### config.mk
export PLATFORM = ihp-sg13g2
export DESIGN_NAME = store_narrow_unit
export DESIGN_NICKNAME = d
export VERILOG_FILES = /design/src/rtl/store_narrow_unit.sv
export SDC_FILE = /design/constraint.sdc
export NUM_CORES = 1
export LEC_CHECK = 0
export ABC_CLOCK_PERIOD_IN_PS = 4550
export BUFFER_PORTS_ARGS = -buffer_cell sg13g2_buf_2
export CORE_ASPECT_RATIO = 1.5
export CORE_MARGIN = 30
export CORE_UTILIZATION = 49
export DETAILED_ROUTE_END_ITERATION = 10
export PLACE_DENSITY = 0.87
export RECOVER_POWER = 25
export SYNTH_ARGS = -nofsm -noshare
export SYNTH_HDL_FRONTEND = slang
export SYNTH_SLANG_ARGS = --single-unit
### constraint.sdc
create_clock -name clk -period 4.55 [get_ports clk]
set_input_delay 0.455 -clock clk [delete_from_list [all_inputs] [get_ports clk]]
set_output_delay 0.455 -clock clk [all_outputs]
set_load 0.05 [all_outputs]
### src/rtl/store_narrow_unit.sv
// Store narrowing unit: places SB/SH/SW register data onto a word-wide data RAM
// that has no byte enables. Sub-word stores use read-modify-write; word stores
// write directly.
// Optional feature macro: ALIGN_CHECK_EN (misaligned half/word requests are
// rejected through a one-cycle ERR state with no memory access).
module store_narrow_unit #(
  parameter int unsigned ADDR_W     = 32,
  parameter bit          BIG_ENDIAN = 1'b0
) (
  input  logic              clk,
  input  logic              rst,
  input  logic              start,
  input  logic [1:0]        size,
  input  logic [ADDR_W-1:0] addr,
  input  logic [31:0]       wdata_in,
  output logic              busy,
  output logic              done,
  output logic              err,
  output logic [ADDR_W-1:0] mem_addr,
  output logic              mem_rd,
  input  logic [31:0]       mem_rdata,
  output logic              mem_wr,
  output logic [31:0]       mem_wdata
);

  typedef enum logic [2:0] {
    StIdle,
    StRead,
    StMerge,
    StWrite,
    StDone
`ifdef ALIGN_CHECK_EN
    ,
    StErr
`endif
  } state_t;

  state_t            state_q, state_d;
  logic [1:0]        size_q;
  logic [1:0]        lane_q;
  logic [ADDR_W-1:0] addr_q;
  logic [31:0]       wdata_q;
  logic [31:0]       merged;
  logic [1:0]        byte_lane;
  logic              half_lane;
  logic              accept;
  logic              misaligned;

  assign accept = (state_q == StIdle) && start;

`ifdef ALIGN_CHECK_EN
  assign misaligned = ((size == 2'b01) && addr[0]) || (size[1] && (addr[1:0] != 2'b00));
`else
  assign misaligned = 1'b0;
`endif

  // State register; async reset aborts any sequence in flight.
  always_ff @(posedge clk or posedge rst) begin
    if (rst) begin
      state_q <= StIdle;
    end else begin
      state_q <= state_d;
    end
  end

  // Next-state logic.
  always_comb begin
    state_d = state_q;
    unique case (state_q)
      StIdle: begin
        if (start) begin
          if (misaligned) begin
`ifdef ALIGN_CHECK_EN
            state_d = StErr;
`else
            state_d = StIdle;
`endif
          end else if (size[1]) begin
            state_d = StWrite;
          end else begin
            state_d = StRead;
          end
        end
      end
      StRead:  state_d = StMerge;
      StMerge: state_d = StWrite;
      StWrite: state_d = StDone;
      StDone:  state_d = StIdle;
`ifdef ALIGN_CHECK_EN
      StErr:   state_d = StIdle;
`endif
      default: state_d = StIdle;
    endcase
  end

  // Request latch; the data register is reused to hold the merged word.
  always_ff @(posedge clk or posedge rst) begin
    if (rst) begin
      size_q  <= 2'b00;
      lane_q  <= 2'b00;
      addr_q  <= '0;
      wdata_q <= 32'h0;
    end else if (accept) begin
      size_q  <= size;
      lane_q  <= addr[1:0];
      addr_q  <= {addr[ADDR_W-1:2], 2'b00};
      wdata_q <= wdata_in;
    end else if (state_q == StMerge) begin
      wdata_q <= merged;
    end
  end

  assign byte_lane = BIG_ENDIAN ? (2'd3 - lane_q) : lane_q;
  assign half_lane = BIG_ENDIAN ? ~lane_q[1] : lane_q[1];

  // Lane replacement over the word just read from memory.
  always_comb begin
    merged = mem_rdata;
    if (size_q == 2'b00) begin
      unique case (byte_lane)
        2'd0: merged[7:0]   = wdata_q[7:0];
        2'd1: merged[15:8]  = wdata_q[7:0];
        2'd2: merged[23:16] = wdata_q[7:0];
        2'd3: merged[31:24] = wdata_q[7:0];
        default: merged = mem_rdata;
      endcase
    end else if (half_lane) begin
      merged[31:16] = wdata_q[15:0];
    end else begin
      merged[15:0] = wdata_q[15:0];
    end
  end

  // Moore outputs straight from state so reset removes them immediately.
  always_comb begin
    busy   = (state_q != StIdle);
    mem_rd = (state_q == StRead);
    mem_wr = (state_q == StWrite);
    done   = (state_q == StDone);
    err    = 1'b0;
`ifdef ALIGN_CHECK_EN
    if (state_q == StErr) begin
      done = 1'b1;
      err  = 1'b1;
    end
`endif
  end

  assign mem_addr  = addr_q;
  assign mem_wdata = wdata_q;

endmodule
Word level (Yosys, flattened, before mapping)
Index checks and enable logic that the tools add are counted.
{ "totals": {"word_cells": 37, "out_inout_bits": 69, "ff_bits": 69} }
{ "classes": {"reduce_logical": 9, "eq_ne": 9, "muxes": 12} }
{ "ops": {"columns": ["op", "n"], "rows": [
  ["32-bit two-way mux", 3],
  ["16-bit two-way mux", 2],
  ["8-bit two-way mux", 4],
  ["3-bit one-hot mux with 4 select lines", 1],
  ["3-bit by 2-bit == test with 1-bit output, second input constant", 2],
  ["3-bit nonzero test", 2],
  ["2-bit == test, second input constant", 2],
  ["2-bit zero test", 2],
  ["3-bit by 1-bit == test with 1-bit output, second input constant", 1],
  ["3-bit == test, second input constant", 1],
  ["3-bit zero test", 1],
  ["3-bit two-way mux", 1],
  ["3-bit inequality test, second input constant", 1],
  ["3-bit AND reduction", 1],
  ["2-bit by 1-bit == test with 1-bit output, second input constant", 1],
  ["2-bit two-way mux", 1],
  ["2-bit inequality test, second input constant", 1],
  ["2-bit AND reduction", 1],
  ["2-bit nonzero test", 1],
  ["1-bit logical AND", 1]
]} }

Logic depth before layout (Yosys ltp)
Gate-level depths: netlist (run 1).
{ "logic_depth": {"word_depth": 5, "depth_mapped": 7, "depth_no_buf": 4} }

Least setup slack after synthesis (run 1)
No wires, ideal clock.
{ "synth_path": {"path_type": "reg-to-output", "startpoint": "register state_q[2]", "endpoint": "output port done", "path_stages_with_launch": 3, "path_buffers": 0, "setup_slack_ns": 3.353, "arrival_ns": 0.742, "t_required_ns": 4.095, "path_cell_list": "dfrbpq_1 inv_1 nor3_1"} }
{ "synth_via": {"elab_chain_len": 1} }
{ "synth_rtl": {"columns": ["item", "line_no", "source"], "rows": [
  ["start, declared", "38", "state_t state_q, state_d;"],
  ["start signal, assigned", "60", "state_q <= StIdle;"],
  ["start signal, assigned", "62", "state_q <= state_d;"],
  ["3-bit == test", "139", "done = (state_q == StDone);"],
  ["end, declared", "17", "output logic done,"]
]} }
No other way between the ends.

Worst setup path in the final report (run 1)
{ "layout_path": {"startpoint": "register state_q[1]", "endpoint": "register wdata_q[0], in the netlist mem_wdata[0]"} }
{ "layout_via": {"elab_chain_len": 4} }
{ "layout_rtl": {"columns": ["item", "line_no", "source"], "rows": [
  ["3-bit zero test", "49", "assign accept = (state_q == StIdle) && start;"],
  ["1-bit logical AND", "49", null],
  ["3-bit inequality test (no source line) (tied with other cells)", null, null],
  ["3-bit AND reduction (no source line)", null, null],
  ["end signal, assigned", "107", "wdata_q <= wdata_in;"],
  ["end signal, assigned", "109", "wdata_q <= merged;"],
  ["end, declared", "42", "logic [31:0] wdata_q;"]
]} }
Several ways; a longest one is shown, not always the timed one.
A chain may end at the register's enable or synchronous reset.

==> metrics.md, run 1 <==
| Metric | Value |
|---|---|
| Status | `finished, violations left` |
| Violated checks | `fanout limit` |
| Hold WC Path Type | `input pin to flip-flop` |
| Core ar. | `0.0123 sq mm` |
| Clock Path Buffers | `2` |
| Inserted Clock Buffers | `17` |
| Clk root buf | `buf_4` |
| Yosys cell types | `25` |
| Clk sinks | `69` |
| DRC viols | `0` |
| CP Max Fanout | `8` |
| Drt first pass iters | `4` |
| Worst Clk Skew | `0.00314 ns` |
| Static leakage | `329 nW` |
| Synthesis Warnings | `1` |
| Max-fanout violation count | `1` |
| N_taps | `0` |
| Highest clock rate | `0.605 GHz` |
| Min cycle time layout | `1.65 ns` |
| Most common cell after layout, fill and taps aside | `buf_2` |
| RSZ-0062 raised after global routing | `no` |
| Synthesized netlist cell count | `296` |
| Area Overhead vs Synth | `31.5%` |
| Power density cells | `404 mW/mm^2` |
| Rows | `36` |
| Vias in the first global route | `3041` |
| TNS Setup | `0 ns` |
| # hold bufs at CTS | `0` |
| Chip height | `197 microns` |
| CTS HTree Levels | `4` |
| N_diodes | `0` |
| Clock Latency Late Sink | `0.34 ns` |
| Final setup violating endpoints | `0` |
| Seq/Total Area, Yosys | `55.0%` |
| Critical path required time | `4.77 ns` |
| Syn avg cell area | `20.7 sq um` |
| I/O pin total | `170` |
| Slew headroom | `79.4%` |
| Vias after detailed routing | `2913` |
| CTS resizes | `0` |
| Clk slew on worst S/H paths | `0.03 ns` |
| Post-CTS Setup Inserts | `0` |
| VDD IR-drop max | `2.88 mV` |
| First-pass GRT wire length | `24600 microns` |
| Final Hold Vio Count | `0` |
| Synthesized flop and latch total | `69` |
| Post-route cell area | `0.00808 sq mm` |
| Initial antenna violation count | `0` |
| Share of layout cells above drive strength 1 | `37.4%` |
| Final core utilization | `65.4%` |
| WL/cell | `35.4 microns` |
| Vias per inst | `5.86` |
| DRT antenna net count | `0` |
| GRT Residual Overflow | `0` |
| Die ar. | `0.0298 sq mm` |
| WP data arrival | `1.88 ns` |
| Startpoint Class | `flip-flop` |
| Fin nets | `589` |
| Slew @ Worst Pin | `0.516 ns` |
| # port buffers | `166` |
| DR iter-0 viols | `181` |
| Dpl hpwl | `15000 microns` |
| CP Class | `flip-flop to flip-flop` |
| Max Cap Violations | `0` |
| Fillers | `587` |
| Tot GR Track Use | `7.95%` |
| Post-synth design cell area | `0.00614 sq mm` |
| Starting Density | `49.8%` |
| Die width | `151 microns` |
| GP Congestion | `0.613` |
| Most frequent cells in the layout | `buf_2, mux2_1, dfrbpq_1` |
| Final period utilization | `36.4%` |
| Max Slew Vio Count | `0` |
| Post-Route WL | `17600 microns` |
| CTS tree | `built` |
| Crit. End Element | `flip-flop` |
| Placed cell area | `0.00764 sq mm` |
| Pin count of the biggest net entering global routing | `17` |
## final timing paths
check | from | end | slack, ns | cells after the start
max | state_q[1] | mem_wdata[0] | 2.90 | 6
min | addr[27] | mem_addr[27] | 0.30 | 2
max reg2reg | state_q[1] | mem_wdata[0] | 2.90 | 6
min reg2reg | state_q[2] | state_q[1] | 0.31 | 1
max in group asynchronous | rst | mem_wdata[18] | 3.57 | 4
min in group asynchronous | rst | mem_addr[4] | 0.45 | 2
## power breakdown
group | total, mW | internal (mW) | switching, mW
clock network | 0.441 | 0.272 | 0.169
registers | 1.41 | 1.26 | 0.151
logic | 1.41 | 0.519 | 0.894
## cells in the mapped netlist
cell	count	area [sq um]
a22oi_1	16	174
nor2_1	10	72.6
nor2_2	1	10.9
nand2_2	2	21.8
nor2b_1	2	18.1
a21o_1	10	127
a21oi_2	1	14.5
nor3_2	1	16.3
or2_1	2	18.1
tielo	1	7.26
buf_2	12	109
buf_8	1	23.6
nand2_1	2	14.5
and2_1	4	36.3
nand3_1	33	299
and2_2	1	10.9
dfrbpq_1	69	3380
inv_1	15	81.6
a221oi_1	1	14.5
buf_1	7	50.8
o21ai_1	25	227
mux2_1	74	1340
buf_4	3	43.5
nor3_1	1	9.07
a21oi_1	2	18.1
## flip-flops by register name (all words and copies together), names as in the netlist
name,flops
mem_wdata,32
mem_addr,30
size_q,2
byte_lane,2
state_q,3
## logic make-up after synthesis
| kind of cell | count (synthesis) | share of synthesized area [%] |
|---|---|---|
| simple gates | 59 | 8.60 |
| compound gates | 55 | 9.36 |
| other cells | 1 | 0.118 |
| mux | 74 | 21.9 |
| flops | 69 | 55.0 |
| buf+inv | 38 | 5.02 |
## critical path, cell delays in order, from the launching register on
cell and delay (ns):
dfrbpq_1 0.24, nor3_1 0.24, nand2_1 0.37, buf_1 0.21
buf_1 0.19, mux2_1 0.17, mux2_1 0.11
## metal layers
metal / vias up / track usage (%) / wire length [microns]
Metal1: 1499 / - / -
Metal2: 1338 / 20.5 / 9340
Metal3: 74 / 12.3 / 7910
Metal4: 2 / 0.0304 / 331
Metal5: - / 0 / 37
## stage by stage
stage,hold slack (ns),setup slack [ns],power (mW),cells
5_1_grt,0.275,2.78,3.40,497
2_1_floorplan,0.277,2.68,2.43,298
6_report,0.305,2.90,3.26,497
4_1_cts,0.294,3.05,3.28,497
3_3_place_gp,0.285,2.97,2.80,469
3_5_place_dp,0.310,2.88,2.83,469
## layout make-up
type | instances | area (sq um) | area share [%]
Clock buffer | 17 | 392 | 4.85
Multi-Input combinational cell | 188 | 2430 | 30.1
Tie cell | 3 | 21.8 | 0.270
Sequential cell | 69 | 3380 | 41.8
Timing Repair Buffer | 194 | 1710 | 21.1
Inverter | 15 | 81.6 | 1.01
Clock inverter | 11 | 59.9 | 0.741
Note: power is estimated with default switching activity, not from simulation.
==> inputs of run 2 (changes only) <==
Settings changed: ABC_CLOCK_PERIOD_IN_PS 4550 to 1600.
Clock period 4.55 ns to 1.6 ns, I/O delays scaled along.
==> run 2 against run 1 <==
The run still ends with fanout limit unresolved. Largest power group is now combinational logic. First-iteration DRC count increased by 19%. Sequential power grew to 2.9 times the previous value. Sequential share of layout area shrank 2.3 points. Die area unchanged. Wire length rose by 9.9%. Critical path type unchanged. Flip-flop and latch count unchanged.
==> metrics.md, run 2 (synthesis gave the netlist of run 1 again) <==
| Metric | Value |
|---|---|
| Status | `finished, violations left (unchanged)` |
| Violated checks | `fanout limit (unchanged)` |
| DRC viols | `0 (unchanged)` |
| First-pass GRT wire length | `25300 microns (was 24600 microns)` |
| Sw Share | `37.7% (was 37.2%)` |
| Max Cap Violations | `0 (unchanged)` |
| Die width | `151 microns (unchanged)` |
| Startpoint Class | `flip-flop (unchanged)` |
| Pin count of the biggest net entering global routing | `17 (unchanged)` |
| Slew headroom | `86.5% (was 79.4%)` |
| Max Slew Vio Count | `0 (unchanged)` |
| Initial antenna violation count | `0 (unchanged)` |
| Area Overhead vs Synth | `39.3% (was 31.5%)` |
| WP data arrival | `1.50 ns (was 1.88 ns)` |
| Largest stage delay, worst path | `0.24 ns (was 0.37 ns)` |
| Share of layout cells above drive strength 1 | `36.0% (was 37.4%)` |
| Comb power frac | `44.0% (was 43.3%)` |
| Most common cell after layout, fill and taps aside | `buf_2 (unchanged)` |
| CTS HTree Levels | `4 (unchanged)` |
| N_taps | `0 (unchanged)` |
| Clock Power Share | `13.3% (was 13.5%)` |
| Final WS setup | `0.303 ns (was 2.90 ns)` |
| DR iter-0 viols | `215 (was 181)` |
| Min cycle time layout | `1.30 ns (was 1.65 ns)` |
| Clk slew on worst S/H paths | `0.03 ns (about the same)` |
| VDD IR-drop max | `9.17 mV (was 2.88 mV)` |
| Most frequent CP cell | `buf_1` |
| RR Startpoint | `state_q[0] (was state_q[1])` |
| Core ar. | `0.0123 sq mm (unchanged)` |
| Hold_ws | `0.0223 ns (was 0.305 ns)` |
| Drt first pass iters | `4 (unchanged)` |
| CTS resizes | `0 (unchanged)` |
| Worst slack, placed | `0.347 ns (was 2.88 ns)` |
| Hold WC Path Type | `input pin to flip-flop (unchanged)` |
| Clock Path Buffers | `2 (unchanged)` |
| Max-fanout violation count | `1 (unchanged)` |
| GP Congestion | `0.606 (was 0.613)` |
| Fillers | `555 (was 587)` |
| Vias in the first global route | `3100 (was 3041)` |
| I/O pin total | `170 (unchanged)` |
| Die ar. | `0.0298 sq mm (unchanged)` |
| Final period utilization | `81.0% (was 36.4%)` |
| CP Class | `flip-flop to flip-flop (unchanged)` |
| Post-CTS Setup Inserts | `0 (unchanged)` |
| Min-delay src | `addr[14] (was addr[27])` |
| # hold bufs at CTS | `1 (was 0)` |
| CP Max Fanout | `8 (unchanged)` |
| Rows | `36 (unchanged)` |
| Most frequent cells in the layout | `buf_2, mux2_1, dfrbpq_1 (unchanged)` |
| Reg power frac | `42.7% (was 43.1%)` |
| Critical Path Start | `state_q[0] (was state_q[1])` |
| Vias after detailed routing | `3106 (was 2913)` |
| Critical path required time | `1.81 ns (was 4.77 ns)` |
| Static leakage | `311 nW (was 329 nW)` |
| Inserted Clock Buffers | `17 (unchanged)` |
| Starting Density | `49.8% (unchanged)` |
| Tot GR Track Use | `8.07% (was 7.95%)` |
| Worst Clk Skew | `0.00385 ns (was 0.00314 ns)` |
| Chip height | `197 microns (unchanged)` |
| Internal | `5.87 mW (was 2.05 mW)` |
| Post-Route WL | `19300 microns (was 17600 microns)` |
| RSZ-0062 raised after global routing | `no (unchanged)` |
| Final setup violating endpoints | `0 (unchanged)` |
| Slew @ Worst Pin | `0.339 ns (was 0.516 ns)` |
| Power Total | `9.42 mW (was 3.26 mW)` |
| Crit. End Element | `flip-flop (unchanged)` |
| Clock Latency Late Sink | `0.33 ns (was 0.34 ns)` |
| Crit-path cells | `nor3_2 -> nand2_2 -> buf_1 -> buf_1 -> mux2_1 (was nor3_1 -> nand2_1 -> buf_1 -> buf_1 -> mux2_1 -> mux2_1)` |
| CTS tree | `built (unchanged)` |
| DRT antenna net count | `0 (unchanged)` |
| Clk root buf | `buf_4 (unchanged)` |
| Clk sinks | `69 (unchanged)` |
| # port buffers | `166 (unchanged)` |
| Dpl hpwl | `15100 microns (was 15000 microns)` |
| N_diodes | `0 (unchanged)` |
| WL/cell | `36.6 microns (was 35.4 microns)` |
| P_sw | `3.55 mW (was 1.21 mW)` |
| TNS Setup | `0 ns (unchanged)` |
| Largest register FFs | `32 (unchanged)` |
| Vias per inst | `5.88 (was 5.86)` |
| Power density cells | `1100 mW/mm^2 (was 404 mW/mm^2)` |
| Final Hold Vio Count | `0 (unchanged)` |
| Crit-path slowest cell | `nor3_2 (was nand2_1)` |
| Buf/Inv on CP | `2 (unchanged)` |
| Fin nets | `620 (was 589)` |
| GRT Residual Overflow | `0 (unchanged)` |
| Highest clock rate | `0.771 GHz (was 0.605 GHz)` |
| CP delay by family, top | `simple AND/OR/NAND/NOR gates (unchanged)` |
[run 2: cell count changes in the layout (fill, tap and decap cells not counted), sizes merged]
cell         previous run  this run
buf                   211       216
dlygate4sd3             0        26
[run 2: power by group through the flow]
stage          combinational, mW  clock (mW)  sequential, mW
2_1_floorplan               1.76           0            5.14
3_3_place_gp                3.97           0            3.99
3_5_place_dp                4.06           0            4.02
4_1_cts                     4.07        1.28            4.01
5_1_grt                     4.38        1.34            4.09
6_report                    4.14        1.26            4.02
[run 2: final cells by class]
class	instances	area, sq um	share of cell area (%)
clock buffers	17	392	4.58
clock inverters	11	59.9	0.700
inverters	15	81.6	0.955
multi-input cells	188	2450	28.6
flip-flops and latches	69	3380	39.5
tie cells	3	21.8	0.255
repair buffers	225	2170	25.4
[run 2: per-layer routing]
layer	vias up	part of all wire (%)	GRT usage (%)	routed length, microns
Metal5	-	0	0	0
Metal4	0	2.4	0.304	467
Metal3	80	43	12.7	8310
Metal2	1460	55	20.2	10600
Metal1	1566	-	-	-
[run 2: final timing paths]
kind,to,slack (ns),cells after the start
max,mem_addr[24],0.30,5
min,mem_addr[14],0.02,2
max reg2reg,mem_addr[24],0.30,5
min reg2reg,state_q[1],0.32,1
max in group asynchronous,state_q[2],0.93,4
min in group asynchronous,mem_addr[4],0.14,2
[run 2: stage by stage]
stage                     utilization (%)  cell area [sq um]  cells
after detailed placement             62.2               7680    474
after CTS                            66.0               8150    503
after floorplan                         -               6160    298
after global placement               62.2               7680    474
after global routing                 69.3               8550    528
final                                69.3               8550    528
[run 2: worst reg2reg max path: cells and delay by family (launching register included)]
kind                   cells  stage delay, ns
buffers and inverters      2            0.35
flip-flops                 1            0.22
multiplexers               1            0.19
AND/OR/NAND/NOR            2            0.42
==> inputs of run 3 (changes only) <==
Settings changed: ABC_AREA set to 1, ABC_CLOCK_PERIOD_IN_PS 1600 to 1100, CORE_UTILIZATION 49 to 45, PLACE_DENSITY 0.87 to 0.82.
Clock period 1.6 ns to 1.1 ns, I/O delays scaled along.
==> run 3 against run 2 <==
The run ends with fanout limit, setup timing unresolved. Area after synthesis is 10% higher. Synthesized cell count is 50% higher. Maximum frequency is 16% higher. Design area is 20% higher. Clock power grew to 2.5 times the previous value. First-iteration DRC count is 65% higher. Via count is 34% higher. Combinational power is 86% higher. Count of clock-buffer cells in the layout is 4 higher. Wire length is 14% higher. Die area is 13% higher. Worst setup slack worse by 0.32 ns.
==> metrics.md, run 3 <==
| Metric | Value |
|---|---|
| Pin count of the biggest net entering global routing | `17 (unchanged)` |
| Drt first pass iters | `4 (unchanged)` |
| CP Class | `flip-flop to flip-flop (unchanged)` |
| Final setup violating endpoints | `1 (was 0)` |
| Final period utilization | `102% (was 81.0%)` |
| Chip height | `210 microns (was 197 microns)` |
| Largest register FFs | `32 (unchanged)` |
| Most frequent cells after synthesis | `nand2_1, dfrbpq_1, o21ai_1 (was mux2_1, dfrbpq_1, nand3_1)` |
| Core ar. | `0.0146 sq mm (was 0.0123 sq mm)` |
| DRT antenna net count | `0 (unchanged)` |
| Vias after detailed routing | `4176 (was 3106)` |
| Share of the synthesized area in the top cell type | `50.0% (was 55.0%)` |
| Largest stage delay, worst path | `0.18 ns (was 0.24 ns)` |
| Initial antenna violation count | `0 (unchanged)` |
| Max Cap Violations | `0 (unchanged)` |
| WP data arrival | `1.29 ns (was 1.50 ns)` |
| WHS Endpoint | `mem_addr[23] (was mem_addr[14])` |
| Synthesized flop and latch total | `69 (unchanged)` |
| Hold_ws | `0.0192 ns (was 0.0223 ns)` |
| Vias in the first global route | `3896 (was 3100)` |
| Fin nets | `810 (was 620)` |
| Share of layout cells above drive strength 1 | `32.5% (was 36.0%)` |
| Die width | `160 microns (was 151 microns)` |
| Slew headroom | `90.3% (was 86.5%)` |
| Most frequent CP cell | `buf_16 (was buf_1)` |
| First-pass GRT wire length | `29900 microns (was 25300 microns)` |
| # port buffers | `166 (unchanged)` |
| DR iter-0 viols | `355 (was 215)` |
| Max Slew Vio Count | `0 (unchanged)` |
| Synthesized netlist cell count | `444 (was 296)` |
| Power density cells | `1610 mW/mm^2 (was 1100 mW/mm^2)` |
| Hold WC Path Type | `input pin to flip-flop (unchanged)` |
| Hold path depth | `2 (unchanged)` |
| Yosys top cell by area | `dfrbpq_1 (unchanged)` |
| Top_reg_cell synth | `dfrbpq_1 (unchanged)` |
| Final Hold Vio Count | `0 (unchanged)` |
| RR Endpoint | `mem_wdata[31] (was mem_addr[24])` |
| Critical path required time | `1.28 ns (was 1.81 ns)` |
| CTS HTree Levels | `4 (unchanged)` |
| CP Max Fanout | `6 (was 8)` |
| Cell with the most instances after synthesis | `nand2_1 (was mux2_1)` |
| RR Startpoint | `state_q[0] (unchanged)` |
| Startpoint Class | `flip-flop (unchanged)` |
| Most common cell after layout, fill and taps aside | `buf_2 (unchanged)` |
| Crit-path slowest cell | `dfrbpq_2 (was nor3_2)` |
| Clock Path Buffers | `2 (unchanged)` |
| CP delay by family, top | `simple AND/OR/NAND/NOR gates (unchanged)` |
| Most area-consuming cells after synthesis | `dfrbpq_1, mux2_1, o21ai_1 (was dfrbpq_1, mux2_1, nand3_1)` |
| Yosys cell types | `20 (was 25)` |
| CTS tree | `built (unchanged)` |
| Post-Route WL | `22000 microns (was 19300 microns)` |
| Post-synth design cell area | `0.00676 sq mm (was 0.00614 sq mm)` |
| Starting Density | `46.1% (was 49.8%)` |
| N_diodes | `0 (unchanged)` |
| Die ar. | `0.0336 sq mm (was 0.0298 sq mm)` |
| Dpl hpwl | `17000 microns (was 15100 microns)` |
| Status | `finished, violations left (unchanged)` |
| VDD IR-drop max | `18.4 mV (was 9.17 mV)` |
| Slew @ Worst Pin | `0.243 ns (was 0.339 ns)` |
| I/O pin total | `170 (unchanged)` |
| Max-fanout violation count | `1 (unchanged)` |
| Rows | `39 (was 36)` |
| WL/cell | `30.4 microns (was 36.6 microns)` |
| Clk slew on worst S/H paths | `0.03 ns (about the same)` |
| Min cycle time layout | `1.12 ns (was 1.30 ns)` |
| Static leakage | `367 nW (was 311 nW)` |
| TNS Setup | `-0.0172 ns (was 0 ns)` |
| RSZ-0062 raised after global routing | `yes (was no)` |
| Final WS setup | `-0.0172 ns (was 0.303 ns)` |
| Highest clock rate | `0.895 GHz (was 0.771 GHz)` |
| Clk sinks | `69 (unchanged)` |
| Reg2reg setup slack | `-0.02 ns (was 0.30 ns)` |
| GRT Residual Overflow | `0 (unchanged)` |
| Syn avg cell area | `15.2 sq um (was 20.7 sq um)` |
| Buf/Inv on CP | `3 (was 2)` |
| Seq/Total Area, Yosys | `50.0% (was 55.0%)` |
| Area Overhead vs Synth | `52.3% (was 39.3%)` |
| Tot GR Track Use | `8.28% (was 8.07%)` |
| Inserted Clock Buffers | `17 (unchanged)` |
| DRC viols | `0 (unchanged)` |
| Synthesis Warnings | `1 (unchanged)` |
| Most frequent cells in the layout | `buf_2, nand2_1, dfrbpq_1 (was buf_2, mux2_1, dfrbpq_1)` |
| Reg2Reg Depth | `8 (was 5)` |
| N_taps | `0 (unchanged)` |
| Min-delay src | `addr[23] (was addr[14])` |
| Vias per inst | `5.78 (was 5.88)` |
| Crit. End Element | `flip-flop (unchanged)` |
| Violated checks | `fanout limit, setup timing (was fanout limit)` |
| Clock Latency Late Sink | `0.30 ns (was 0.33 ns)` |
| Worst Clk Skew | `0.00507 ns (was 0.00385 ns)` |
| GP Congestion | `0.589 (was 0.606)` |
| Crit-path cells | `nor2_2 -> nand3_1 -> buf_8 -> buf_16 -> buf_16 -> o21ai_1 -> a21oi_2 -> nand2b_1 (was nor3_2 -> nand2_2 -> buf_1 -> buf_1 -> mux2_1)` |
| Clk root buf | `buf_8 (was buf_4)` |
| Final core utilization | `70.2% (was 69.3%)` |
-- run 3: cell count changes after synthesis, moves of 4 or more --
cell,delta
nand4_1,+8
a21oi_1,+24
and2_1,-4
inv_1,+17
mux2_1,-41
a22oi_1,-15
buf_1,+10
nand3_1,-22
nor3_1,+10
a21o_1,-10
nor2_1,+22
o21ai_1,+41
nand2_1,+80
nand2b_1,+32
-- run 3: cell families after synthesis --
kind of cell / synth area share [%]
buffers and inverters: 6.37
other: 0.107
AO/OA/AOI/OAI: 12.5
AND/OR/NAND/NOR: 22.1
flip-flops: 50.0
multiplexers: 8.86
-- run 3: what timing repair did --
action / CTS / global route
hold buffers: 20 / 6
pin swaps: 0 / 14
endpoints found under the hold margin: 20 / 6
gates resized for setup: 1 / 50
setup buffers: 0 / 15
gates cloned: 0 / 0
endpoints found under the setup margin: 1 / 51
-- run 3: cell type report --
cell class / count / area [sq um]
fillers: 677 / 4360
repair buffers: 272 / 2870
flip-flops and latches: 69 / 3380
inverters: 36 / 212
tie cells: 3 / 21.8
clock inverters: 11 / 59.9
multi-input cells: 310 / 2960
clock buffers: 21 / 778
-- run 3: report_power, final --
| group | internal (mW) | switching (mW) |
|---|---|---|
| Combinational | 2.92 | 4.79 |
| Sequential | 5.19 | 0.565 |
| Clock | 2.24 | 0.903 |
| Total | 10.3 | 6.25 |
-- run 3: worst max path at each step --
stage	from	slack, ns	cells past startpoint	end
2_1_floorplan	state_q[2]	0.002	9	mem_wdata[10]
3_3_place_gp	state_q[2]	0.06	8	mem_wdata[2]
3_5_place_dp	state_q[1]	-0.005	6	mem_addr[4]
4_1_cts	state_q[2]	0.0006	7	mem_wdata[7]
5_1_grt	state_q[0]	-0.11	8	mem_wdata[31]
6_report	state_q[0]	-0.02	8	mem_wdata[31]
-- run 3: stage by stage --
| stage | std cells | worst slack [ns] | area [sq um] | power (mW) |
|---|---|---|---|---|
| finish | 722 | -0.0172 | 10300 | 16.6 |
| global route | 722 | -0.106 | 10300 | 17.4 |
| CTS | 701 | 0.000594 | 9750 | 15.8 |
| detailed placement | 649 | -0.00495 | 8590 | 12.6 |
| global placement | 649 | 0.0569 | 8590 | 12.4 |
| floorplan | 446 | 0.00238 | 6780 | 10.4 |
-- run 3: metal layers --
| layer | up-vias | wire [microns] | track usage, % |
|---|---|---|---|
| Metal5 | - | 13 | 0 |
| Metal4 | 4 | 1480 | 0.357 |
| Metal3 | 227 | 8360 | 11.1 |
| Metal2 | 1878 | 12100 | 23.0 |
| Metal1 | 2067 | - | - |
